==> src/rtl/mod_counter.sv <==
`default_nettype none
// +----------------------------------------------------------------------------+
// | Module   : mod_counter                                                     |
// | Desc     : Parametrised modulo up/down counter with wrap/saturate mode,    |
// |            parallel load, registered boundary pulse and optional sticky    |
// |            overflow flag (enabled by defining MOD_COUNTER_STICKY_OVF_EN).   |
// | Revision : 1.0 - initial release                                           |
// +----------------------------------------------------------------------------+
module mod_counter #(
    parameter int unsigned WIDTH    = 16,
    parameter int unsigned MAX      = (2**WIDTH) - 1,
    parameter int unsigned STEP     = 1,
    parameter int unsigned SATURATE = 0,
    parameter int unsigned INIT     = 0
) (
    input  logic             CLK,
    input  logic             RESET,
    input  logic             en,
    input  logic             up,
    input  logic             load,
    input  logic [WIDTH-1:0] load_value,
    input  logic             ovf_clr,
    output logic [WIDTH-1:0] O,
    output logic             at_max,
    output logic             at_zero,
    output logic             tc_evt,
    output logic             ovf
);

    // Boundary arithmetic is carried one bit wider so O + STEP cannot overflow.
    localparam logic [WIDTH:0]   c_max_x  = (WIDTH+1)'(MAX);
    localparam logic [WIDTH:0]   c_mod_x  = (WIDTH+1)'(MAX + 1);
    localparam logic [WIDTH:0]   c_step_x = (WIDTH+1)'(STEP);
    localparam logic [WIDTH-1:0] c_max_w  = WIDTH'(MAX);
    localparam logic [WIDTH-1:0] c_step_w = WIDTH'(STEP);
    localparam logic [WIDTH-1:0] c_init_w = WIDTH'(INIT);

    logic [WIDTH-1:0] r_count;
    logic             r_tc;

    logic [WIDTH:0]   w_cnt_x;
    logic [WIDTH:0]   w_sum;
    logic             w_up_bnd;
    logic             w_dn_bnd;
    logic             w_bnd;
    logic [WIDTH-1:0] w_up_lim;
    logic [WIDTH-1:0] w_dn_lim;
    logic [WIDTH-1:0] w_step_val;
    logic [WIDTH-1:0] w_ld_val;

    assign w_cnt_x  = {1'b0, r_count};
    assign w_sum    = w_cnt_x + c_step_x;
    assign w_up_bnd = (w_sum > c_max_x);
    assign w_dn_bnd = (w_cnt_x < c_step_x);
    assign w_bnd    = up ? w_up_bnd : w_dn_bnd;

    // Out-of-range load values clamp to MAX rather than aliasing.
    assign w_ld_val = ({1'b0, load_value} > c_max_x) ? c_max_w : load_value;

    generate
        if (SATURATE != 0) begin : g_sat
            assign w_up_lim = c_max_w;
            assign w_dn_lim = '0;
        end else begin : g_wrap
            assign w_up_lim = WIDTH'(w_sum - c_mod_x);
            assign w_dn_lim = WIDTH'(w_cnt_x + c_mod_x - c_step_x);
        end
    endgenerate

    always_comb begin
        w_step_val = r_count;
        if (up) begin
            w_step_val = w_up_bnd ? w_up_lim : WIDTH'(w_sum);
        end else begin
            w_step_val = w_dn_bnd ? w_dn_lim : (r_count - c_step_w);
        end
    end

    always_ff @(posedge CLK) begin
        if (RESET) begin
            r_count <= c_init_w;
            r_tc    <= 1'b0;
        end else if (load) begin
            r_count <= w_ld_val;
            r_tc    <= 1'b0;
        end else if (en) begin
            r_count <= w_step_val;
            r_tc    <= w_bnd;
        end else begin
            r_tc    <= 1'b0;
        end
    end

`ifdef MOD_COUNTER_STICKY_OVF_EN
    logic w_evt;
    logic r_ovf;

    assign w_evt = en & ~load & w_bnd;

    // A new event takes precedence over a coincident clear.
    always_ff @(posedge CLK) begin
        if (RESET) begin
            r_ovf <= 1'b0;
        end else if (w_evt) begin
            r_ovf <= 1'b1;
        end else if (ovf_clr) begin
            r_ovf <= 1'b0;
        end
    end

    assign ovf = r_ovf;
`else
    logic w_unused_ovf_clr;

    assign w_unused_ovf_clr = ovf_clr;
    assign ovf              = 1'b0;
`endif

    assign O       = r_count;
    assign tc_evt  = r_tc;
    assign at_max  = (r_count == c_max_w);
    assign at_zero = (r_count == '0);

endmodule
`default_nettype wire
==> config.mk <==
export PLATFORM = ihp-sg13g2
export DESIGN_NAME = mod_counter
export DESIGN_NICKNAME = d
export VERILOG_FILES = /design/src/rtl/mod_counter.sv
export SDC_FILE = /design/constraint.sdc
export NUM_CORES = 1
export LEC_CHECK = 0
export ABC_AREA = 1
export BUFFER_PORTS_ARGS = -buffer_cell sg13g2_buf_2
export CORE_MARGIN = 25
export CORE_UTILIZATION = 35
export CTS_CLUSTER_SIZE = 5
export DETAILED_ROUTE_END_ITERATION = 8
export GPL_ROUTABILITY_DRIVEN = 0
export MAX_ROUTING_LAYER = Metal4
export PLACE_DENSITY = 0.63
export SYNTH_ARGS = -nofsm -noshare
export SYNTH_HDL_FRONTEND = slang
export SYNTH_SLANG_ARGS = --single-unit
==> constraint.sdc <==
create_clock -name CLK -period 2.45 [get_ports CLK]
set_input_delay 0.245 -clock CLK [delete_from_list [all_inputs] [get_ports CLK]]
set_output_delay 0.245 -clock CLK [all_outputs]
set_load 0.02 [all_outputs]
# --- Word level (Yosys, flattened, before mapping) ---
# Cells that the tools add are included.
op_classes:
  addsub: 5
  magnitude_cmp: 2
  n_eq_ne: 1
  muxes: 6
  n_bitwise: 1
  n_reduce_logical: 3
op_table:
  columns: ["operator", "count"]
  rows:
  - ["16-bit 2-to-1 mux", 5]
  - ["16-bit by 1-bit subtractor with 16-bit output (second input constant)", 3]
  - ["16-bit by 1-bit adder with 17-bit output (second input constant)", 1]
  - ["17-bit by 16-bit > comparator with 1-bit output (second input constant)", 1]
  - ["16-bit by 1-bit adder with 16-bit output (second input constant)", 1]
  - ["16-bit equality test (second input constant)", 1]
  - ["16-bit logical NOT", 1]
  - ["16-bit by 1-bit < comparator with 1-bit output (second input constant)", 1]
  - ["3-bit OR reduction", 1]
  - ["2-bit nonzero test", 1]
  - ["1-bit 2-to-1 mux", 1]
  - ["1-bit inverter", 1]
word_totals:
  register_bits: 17
  in_bits: 22
  out_inout_bits: 20
  word_cells: 20

# --- Longest topological paths before layout ---
# Gate-level depths: netlist of run 1.
logic_depth:
  ltp_word: 6
  mapped_depth: 11

# --- Worst setup path before layout of run 1 ---
# No wires, ideal clock.
synth_path:
  kind: "reg-to-output"
  from: "reg r_count[8] (netlist: O[8])"
  to: "out at_max"
  arrival_ns: 1.013
  slack_ns: 1.192
  path_stages_with_launch: 7
  n_path_buf: 0
  cell_sequence: "dfrbpq_1 nand3_1 nor2_1 nand3_1 nor3_2 inv_1 nor3_1"
synth_via:
  elab_chain_cells: 1
synth_lines:
  columns: ["item", "line_no", "text"]
  rows:
  - ["start: declaration", "38", "logic [WIDTH-1:0] r_count;"]
  - ["start signal: assignment", "81", "r_count <= c_init_w;"]
  - ["start signal: assignment", "84", "r_count <= w_ld_val;"]
  - ["start signal: assignment", "87", "r_count <= w_step_val;"]
  - ["16-bit equality test", "121", "assign at_max = (r_count == c_max_w);"]
  - ["end: declaration", "24", "output logic at_max,"]
# Every way passes these cells.

# --- Worst setup path after layout of run 1 ---
layout_path:
  from: "reg r_count[2] (netlist: O[2])"
  to: "out at_max"
# Same word-level chain as after synthesis.

==> summary.md, run 1 <==
| Metric | Value |
|---|---|
| Clock transition at path regs | `40 ps` |
| Metal3 wire length | `2.24 mm` |
| Power per standard cell area | `240 nW/um2` |
| DRT Pass-1 Iters | `3` |
| Max-fanout violation count | `0` |
| Worst r2r dst | `O[10]` |
| Status | `finished clean` |
| R2R Path Start | `O[2]` |
| Hold-fix buffers, CTS | `0` |
| DRC viols | `0` |
| Clock buffer depth | `2` |
| Core Box Area | `5990 um2` |
| Die area | `16900 um2` |
| Syn Area/Cell | `12.8 um2` |
| H-tree levels | `2` |
| Clock Skew | `1.07 ps` |
| Critical path endpoint | `at_max` |
| Final worst path period need | `1570 ps` |
| Initial core utilization | `37.3%` |
| Crit-path slowest cell | `dfrbpq_1` |
| Slew headroom | `92.7%` |
| Setup crit end kind | `primary output` |
| Cell mode on critical path | `nand3_1` |
| Req. time, crit path | `2200 ps` |
| CP max stage delay | `220 ps` |
| Drt total wl | `5.05 mm` |
| PnR worst setup slack | `883 ps` |
| Vias per cell | `5.16` |
| Vias in the first global route | `1285` |
| Largest fanout on the critical path | `5` |
| Bufs and invs on worst path | `3` |
| Synth area leader | `dfrbpq_1` |
| Well Taps | `0` |
| Largest net degree at the start of global routing | `9` |
| DR iter-0 viols | `89` |
| Gr usage total | `5.68%` |
| N_diodes | `0` |
| Setup TNS | `0 ps` |
| Seq/Total Area, Yosys | `37.3%` |
| Filler cell count | `397` |
| Setup Fix Bufs, Post-CTS | `0` |
| Tot Pwr | `0.000675 W` |
| Post-Place Setup Slack | `1090 ps` |
| Reg area | `833 um2` |
| Num ports | `42` |
| CTS sink count | `17` |
| Crit path from | `O[2]` |
| Metal2 WL | `2.79 mm` |
| Ys flop type | `dfrbpq_1` |
| Worst path arrival time | `1320 ps` |
| Worst R2R Path Depth | `10` |
| Synth top area share | `37.3%` |
| CTS Buf Count | `5` |
| Synth top area cells | `dfrbpq_1 37%, a21oi_1 8.5%, a22oi_1 7.8%` |
| Cell total after placement | `233` |
| Final ANT Viol Nets | `0` |
| Peak VDD IR | `1.58 mV` |
| Reg-to-reg setup timing slack | `1130 ps` |
| Die Y-Extent | `130 um` |
| Grt total ovfl | `0` |
| PortBufs | `39` |
| Core Rows | `20` |
| PostCTS Resize Cnt | `0` |
| Tcrit/Tclk final | `64.0%` |
| Ys Warns | `1` |
| Final Hold Viols | `0` |
| RSZ-0062 raised after global routing | `no` |
| Max-cap violations | `0` |
| Layout cell share with drive strength beyond 1 | `22.0%` |
| Dpl hpwl | `4.21 mm` |
| Final net count | `262` |
| Synthesis-stage register bit count | `17` |
| WS Path Type | `flop to primary output` |
| Hold_ws | `279 ps` |
| Post-route insts no fill | `241` |
| WL Metal4 | `19 um` |
| Via total after detailed routing | `1244` |
| Die extent in x | `130 um` |
| Worst slew pin tran | `182 ps` |
| Clock latency on the worst-skew pair | `190 ps` |
| Hold Crit Class | `primary input to flop` |
| Cells along the critical path | `buf_1 -> nand3_1 -> nor2_2 -> nand3_1 -> nor3_2 -> inv_1 -> nor3_1 -> buf_2` |
| Final setup violating endpoints | `0` |
| Critical path depth in cells | `8` |
| Final Max Slew Viols | `0` |
| Max Fclk | `638 MHz` |
| Top delay family on crit path | `simple AND/OR/NAND/NOR gates` |
| Multi-input logic area | `1230 um2` |
| Area growth syn-to-layout | `25.9%` |
| Mapped cell area | `2230 um2` |
| Leak Pwr | `205 nW` |
| CTS Root Cell | `buf_4` |
| Initial antenna violation count | `0` |
| Routed wire per std cell | `20.9 um` |
| Distinct cells, synth | `26` |
| Critical Path Start Type | `flop` |
| First-pass GRT wire length | `7.98 mm` |
| CTS tree | `done` |
| Cells after Synth | `175` |
==> Yosys cell counts, types with 3 or more instances <==
cell	number
a21oi_1	21
inv_1	18
o21ai_1	14
xnor2_1	4
a21o_1	5
nand2_1	21
nand3_1	18
a22oi_1	16
nand2b_1	3
dfrbpq_1	17
buf_1	6
nor2_1	14
==> layer usage <==
metal	GRT usage [%]	part of all wire (%)
Metal5	-	0
Metal4	0	0.38
Metal3	6.90	44
Metal2	9.79	55
==> power by group <==
| part | switching (W) | internal [W] |
|---|---|---|
| combinational | 0.0000676 | 0.0000478 |
| clock | 0.0000690 | 0.0000786 |
| sequential | 0.0000160 | 0.000396 |
| total | 0.000152 | 0.000522 |
==> layout by cell type (no fill, tap or decap), drive strengths merged <==
| cell type | instances |
|---|---|
| buf | 54 |
| inv | 22 |
| nand2 | 22 |
| a21oi | 22 |
| nand3 | 18 |
| dfrbpq | 17 |
| tiehi | 17 |
| a22oi | 16 |
| nor2 | 16 |
| o21ai | 14 |
| a21o | 5 |
| xnor2 | 4 |
| nand2b | 4 |
| nor3 | 4 |
| nand4 | 2 |
| nor2b | 2 |
| nand3b | 1 |
| tielo | 1 |
==> flip-flops by register name, indices dropped and copies added (netlist names) <==
name	flops
tc_evt	1
O	16
==> worst min-delay path by stage <==
stage,startpoint,end,slack [ps],depth (start not counted)
2_1_floorplan,O[15],tc_evt,390,2
3_5_place_dp,O[13],O[13],380,2
5_1_grt,load_value[14],O[14],270,3
4_1_cts,RESET,tc_evt,270,4
6_report,RESET,tc_evt,280,4
3_3_place_gp,O[13],O[13],370,2
==> through the flow <==
step / instance area [um2] / util, %
final: 2810 / 46.9
after global routing: 2810 / 46.9
after CTS: 2810 / 46.9
after detailed placement: 2720 / 45.5
after global placement: 2720 / 45.5
after floorplan: 2350 / -
==> worst reg2reg max path: stages, from the launching register on <==
cell	delay, ps
dfrbpq_1	220
buf_1	130
nand4_1	190
nor2_1	90
inv_1	70
nor2_1	80
inv_1	50
a21oi_2	90
a21oi_1	70
nand3b_1	110
a21oi_1	80
==> layout make-up <==
| cell class | instances | share of cell area [%] |
|---|---|---|
| clock inverters | 3 | 0.581 |
| clock buffers | 5 | 2.58 |
| repair buffers | 49 | 15.2 |
| multi-input cells | 130 | 43.6 |
| tie cells | 18 | 4.65 |
| inverters | 19 | 3.74 |
| flip-flops and latches | 17 | 29.6 |
==> cells by family after synthesis <==
family | after synthesis | synth area share, %
flip-flops | 17 | 37.3
other | 2 | 0.651
AO/OA/AOI/OAI | 57 | 25.5
XOR/XNOR | 4 | 2.60
buffers and inverters | 26 | 7.08
AND/OR/NAND/NOR | 69 | 26.8
No activity file was read; power rests on OpenSTA's default activity.
==> run 2, diff against run 1 <==
PLACE_DENSITY = 0.65   (was 0.63)
clock period = 1.37 ns   (was 2.45 ns; I/O delays follow)
==> run 2 against run 1 <==
Compared with the run above:
- combinational power rose by 100%
- clock skew increased by 3.1 ps
- global-route usage up 0.056 points
- non-clock buffer count grew 16
- via count up 6.4%
- cell count up 6.6%
- setup slack worse by 800 ps
==> summary.md, run 2 (synthesized netlist as in run 1, its figures left out) <==
| Metric | Value |
|---|---|
| Metal3 wire length | `2.22 mm` |
| Placed inst area | `2740 um2` |
| Clock transition at path regs | `40 ps` |
| Core Box Area | `5990 um2` |
| Most frequent cells in the layout | `39 x buf_2, 26 x buf_1, 21 x a21oi_1` |
| PortBufs | `39` |
| Area growth syn-to-layout | `34.0%` |
| Final setup violating endpoints | `0` |
| Clock buffer depth | `2` |
| Initial antenna violation count | `0` |
| H-tree levels | `2` |
| Final net count | `278` |
| PnR worst setup slack | `83.4 ps` |
| Worst path arrival time | `1150 ps` |
| Max Fclk | `777 MHz` |
| WL Metal4 | `161 um` |
| Hold-fix buffers, CTS | `0` |
| Clock latency on the worst-skew pair | `180 ps` |
| Sw Ratio | `22.8%` |
| CTS Root Cell | `buf_4` |
| Req. time, crit path | `1230 ps` |
| End of the worst hold path | `tc_evt` |
| Drt total wl | `5.28 mm` |
| Post-Place Setup Slack | `115 ps` |
| Vias in the first global route | `1329` |
| Vias per cell | `5.15` |
| First-pass GRT wire length | `8.09 mm` |
| DR iter-0 viols | `155` |
| Final Max Slew Viols | `0` |
| Clock power frac | `21.3%` |
| DRT Pass-1 Iters | `4` |
| Max-cap violations | `0` |
| Via total after detailed routing | `1324` |
| Peak VDD IR | `5.28 mV` |
| Final worst path period need | `1290 ps` |
| Commonest non-fill, non-tap cell in the layout | `buf_2` |
| CTS Buf Count | `5` |
| Clock Skew | `4.13 ps` |
| Dpl hpwl | `4.25 mm` |
| Setup crit end kind | `primary output` |
| Reg-to-reg setup timing slack | `110 ps` |
| Worst r2r dst | `O[14]` |
| Largest fanout on the critical path | `5` |
| Metal2 WL | `2.90 mm` |
| Max-fanout violation count | `0` |
| CTS tree | `done` |
| Worst slew pin tran | `248 ps` |
| Final ANT Viol Nets | `0` |
| RSZ-0062 raised after global routing | `yes` |
| Reg power frac | `60.0%` |
| Top delay family on crit path | `simple AND/OR/NAND/NOR gates` |
| Post-layout util | `49.9%` |
| Power per standard cell area | `412 nW/um2` |
| Die area | `16900 um2` |
| Layout cell share with drive strength beyond 1 | `29.2%` |
| CTS sink count | `17` |
| P_int | `0.000952 W` |
| Worst R2R Path Depth | `11` |
| Hold Crit Class | `primary input to flop` |
| Hold Path Depth | `4` |
| CP max stage delay | `210 ps` |
| N_diodes | `0` |
| Gate power share | `18.7%` |
| Initial core utilization | `37.3%` |
| Leak Pwr | `196 nW` |
| Hold_ws | `179 ps` |
| Routed wire per std cell | `20.6 um` |
| Cells along the critical path | `nand3_1 -> nor2_2 -> nand3_1 -> nor3_2 -> inv_2 -> nor3_2 -> buf_2` |
| Tcrit/Tclk final | `93.9%` |
| Largest net degree at the start of global routing | `9` |
| Bufs and invs on worst path | `2` |
| Max reg flops | `16` |
| Slew headroom | `90.1%` |
| Die Y-Extent | `130 um` |
| Status | `finished clean` |
| WS Path Type | `flop to primary output` |
| Num ports | `42` |
| Core Rows | `20` |
| Switching power | `0.000281 W` |
| Grt total ovfl | `0` |
| Die extent in x | `130 um` |
| Final Cell Area | `2990 um2` |
| Final Hold Viols | `0` |
| Hold path startpoint | `RESET` |
| Critical Path Start Type | `flop` |
| Crit-path slowest cell | `dfrbpq_2` |
| Gr usage total | `5.74%` |
| DRC viols | `0` |
| R2R Path Start | `O[3]` |
| Well Taps | `0` |
==> run 2: cell type report <==
class | instances | area, um2
inverters | 19 | 111
multi-input cells | 130 | 1270
fillers | 393 | 3000
flip-flops and latches | 17 | 851
clock inverters | 3 | 16.3
repair buffers | 65 | 543
clock buffers | 5 | 72.6
tie cells | 18 | 131
==> run 2: per-stage QoR <==
stage / setup TNS [ps] / cells / power, W
floorplan: 0 / 191 / 0.000875
global placement: 0 / 236 / 0.000954
detailed placement: 0 / 236 / 0.000955
CTS: 0 / 245 / 0.00122
global route: -52.6 / 257 / 0.00130
finish: 0 / 257 / 0.00123
==> run 2: worst register-to-register path, stage by stage, from the launching register on <==
cell	delay, ps
dfrbpq_2	210
nand3_1	130
nor2_2	80
nand3_1	140
nor3_2	160
inv_2	60
buf_1	80
nand2_1	50
nand2_1	60
nand2_1	40
nand3_1	70
a21oi_1	70
==> run 2: worst max path at each step <==
| stage | start | slack (ps) | depth (start not counted) | endpoint |
|---|---|---|---|---|
| floorplan | O[8] | 210 | 8 | O[15] |
| global placement | O[5] | 150 | 10 | O[14] |
| detailed placement | O[5] | 120 | 8 | O[15] |
| CTS | O[5] | 6 | 7 | at_max |
| global route | O[3] | -30 | 7 | at_max |
| finish | O[3] | 80 | 7 | at_max |
==> run 2: power by group through the flow <==
stage / Combinational, W / Sequential (W) / Clock (W)
6_report: 0.000231 / 0.000739 / 0.000263
4_1_cts: 0.000216 / 0.000733 / 0.000272
3_5_place_dp: 0.000215 / 0.000740 / 0
2_1_floorplan: 0.000117 / 0.000758 / 0
3_3_place_gp: 0.000213 / 0.000740 / 0
5_1_grt: 0.000259 / 0.000743 / 0.000295
==> run 2: layer usage <==
layer / part of all wire (%) / global-route usage (%) / up-vias
Metal1: - / - / 761
Metal2: 55 / 10.4 / 535
Metal3: 42 / 6.53 / 28
Metal4: 3.0 / 0 / 0
Metal5: 0 / - / -
==> run 2: timing repair <==
action,in CTS,in global routing
setup buffers,1,12
setup endpoints to repair,1,4
pin swaps,1,9
gates cloned,0,0
gates resized for setup,0,22
==> run 3, diff against run 2 <==
CORE_MARGIN = 20   (was 25)
PLACE_DENSITY = 0.63   (was 0.65)
clock period = 1.6 ns   (was 1.37 ns; I/O delays follow)
==> run 3 against run 2 <==
Compared with the run above:
- via count is 3.5% lower
- first-iteration DRC count decreased by 72%
- cell area shrank 5.9%
- sequential power fell by 15%
- core utilization is 3.3 points lower
- power is 16% lower
- cell count down 6.2%
- critical path depth did not move
- clock skew is essentially flat
- sequential share of layout area up 1.2 points
- count of clock-buffer cells in the layout did not move
- die area shrank 15%
- critical path type unchanged
- largest power group unchanged
- highest routed layer unchanged
==> summary.md, run 3 (synthesized netlist as in run 1, its figures left out) <==
| Metric | Value |
|---|---|
| Dpl hpwl | `3.96 mm` |
| Commonest non-fill, non-tap cell in the layout | `buf_2` |
| Die area | `14400 um2` |
| Clock transition at path regs | `40 ps` |
| Hold-fix buffers, CTS | `0` |
| DRC viols | `0` |
| Max-cap violations | `0` |
| Req. time, crit path | `1440 ps` |
| Tcrit/Tclk final | `88.6%` |
| Clock buffer depth | `2` |
| PnR worst setup slack | `182 ps` |
| Layout cell share with drive strength beyond 1 | `22.4%` |
| CTS tree | `done` |
| Initial core utilization | `37.0%` |
| Die extent in x | `120 um` |
| Worst slew pin tran | `287 ps` |
| Routed wire per std cell | `20.1 um` |
| Clock latency on the worst-skew pair | `180 ps` |
| Setup TNS | `0 ps` |
| Peak VDD IR | `4.43 mV` |
| Max-fanout violation count | `0` |
| Largest fanout on the critical path | `7` |
| Hold Crit Class | `primary input to flop` |
| Grt total ovfl | `0` |
| Max Fclk | `705 MHz` |
| Tot Pwr | `0.00103 W` |
| Gr usage total | `6.67%` |
| Die Y-Extent | `120 um` |
| PortBufs | `39` |
| Drt total wl | `4.83 mm` |
| Num ports | `42` |
| Power per standard cell area | `366 nW/um2` |
| Most frequent cells in the layout | `39 x buf_2, 21 x inv_1, 21 x nand2_1, 21 x a21oi_1, 18 x nand3_1` |
| Slew headroom | `88.6%` |
| Max reg flops | `16` |
| Setup crit end kind | `primary output` |
| Vias per cell | `5.30` |
| Core Box Area | `6020 um2` |
| Status | `finished clean` |
| Vias in the first global route | `1318` |
| Via total after detailed routing | `1277` |
| Post-Place Setup Slack | `323 ps` |
| CTS Buf Count | `5` |
| Clock Skew | `3.73 ps` |
| Worst path arrival time | `1260 ps` |
| N_diodes | `0` |
| DR iter-0 viols | `44` |
| Final net count | `262` |
| First-pass GRT wire length | `7.72 mm` |
| Leak Pwr | `206 nW` |
| Hold Path Depth | `2` |
| Final Hold Viols | `0` |
| Critical Path Start Type | `flop` |
| CTS Root Cell | `buf_4` |
| Area growth syn-to-layout | `26.0%` |
| Largest net degree at the start of global routing | `9` |
| Worst R2R Path Depth | `10` |
| Well Taps | `0` |
| Final Max Slew Viols | `0` |
| RSZ-0062 raised after global routing | `no` |
| H-tree levels | `2` |
| Final worst path period need | `1420 ps` |
| WS Path Type | `flop to primary output` |
| Initial antenna violation count | `0` |
| CTS sink count | `17` |
| Final setup violating endpoints | `0` |
| DRT Pass-1 Iters | `4` |
| Core Rows | `20` |
| Final ANT Viol Nets | `0` |
## run 3: cell count changes in the layout (fill, tap and decap cells not counted), sizes merged
cell  before  now
buf       70   54
## run 3: repair_timing
action	CTS	global route
endpoints found under the hold margin	0	0
setup buffers	0	0
setup endpoints to repair	0	1
resized for setup	0	1
## run 3: layout make-up
class / instances / area (um2)
Clock buffer: 5 / 72.6
Clock inverter: 3 / 16.3
Fill cell: 402 / 3210
Inverter: 19 / 105
Multi-Input combinational cell: 130 / 1230
Sequential cell: 17 / 835
Tie cell: 18 / 131
Timing Repair Buffer: 49 / 426
## run 3: final timing paths
| check | startpoint | to | slack [ps] |
|---|---|---|---|
| worst max register to register | O[5] | O[14] | 340 |
| worst max-delay path | O[5] | at_max | 180 |
| worst min-delay path | RESET | O[7] | 140 |
| worst min register to register | O[4] | O[4] | 390 |
## run 3: power by group
part / switching (W) / internal, W
combinational: 0.000103 / 0.0000733
clock: 0.000102 / 0.000120
sequential: 0.0000242 / 0.000607
## run 3: metal layers
| metal | global-route usage, % | vias up | wire length, um |
|---|---|---|---|
| Metal4 | 0 | 0 | 37 |
| Metal2 | 11.8 | 538 | 2610 |
| Metal5 | - | - | 0 |
| Metal1 | - | 733 | - |
| Metal3 | 7.81 | 6 | 2190 |
## run 3: worst max-delay path, stage by stage (launching register included)
cell and delay (ps):
dfrbpq_1 250, nand3_1 150, nor2_2 90, nand3_1 150, nor3_2 120, inv_1 90, nor3_1 100, buf_2 130
## run 3: per-stage QoR
stage	area, um2	hold slack (ps)	utilization, %	std cells
after floorplan	2350	319	-	191
after global placement	2720	344	45.2	233
after detailed placement	2720	342	45.2	233
after CTS	2810	143	46.7	241
after global routing	2810	151	46.7	241
final	2810	142	46.7	241
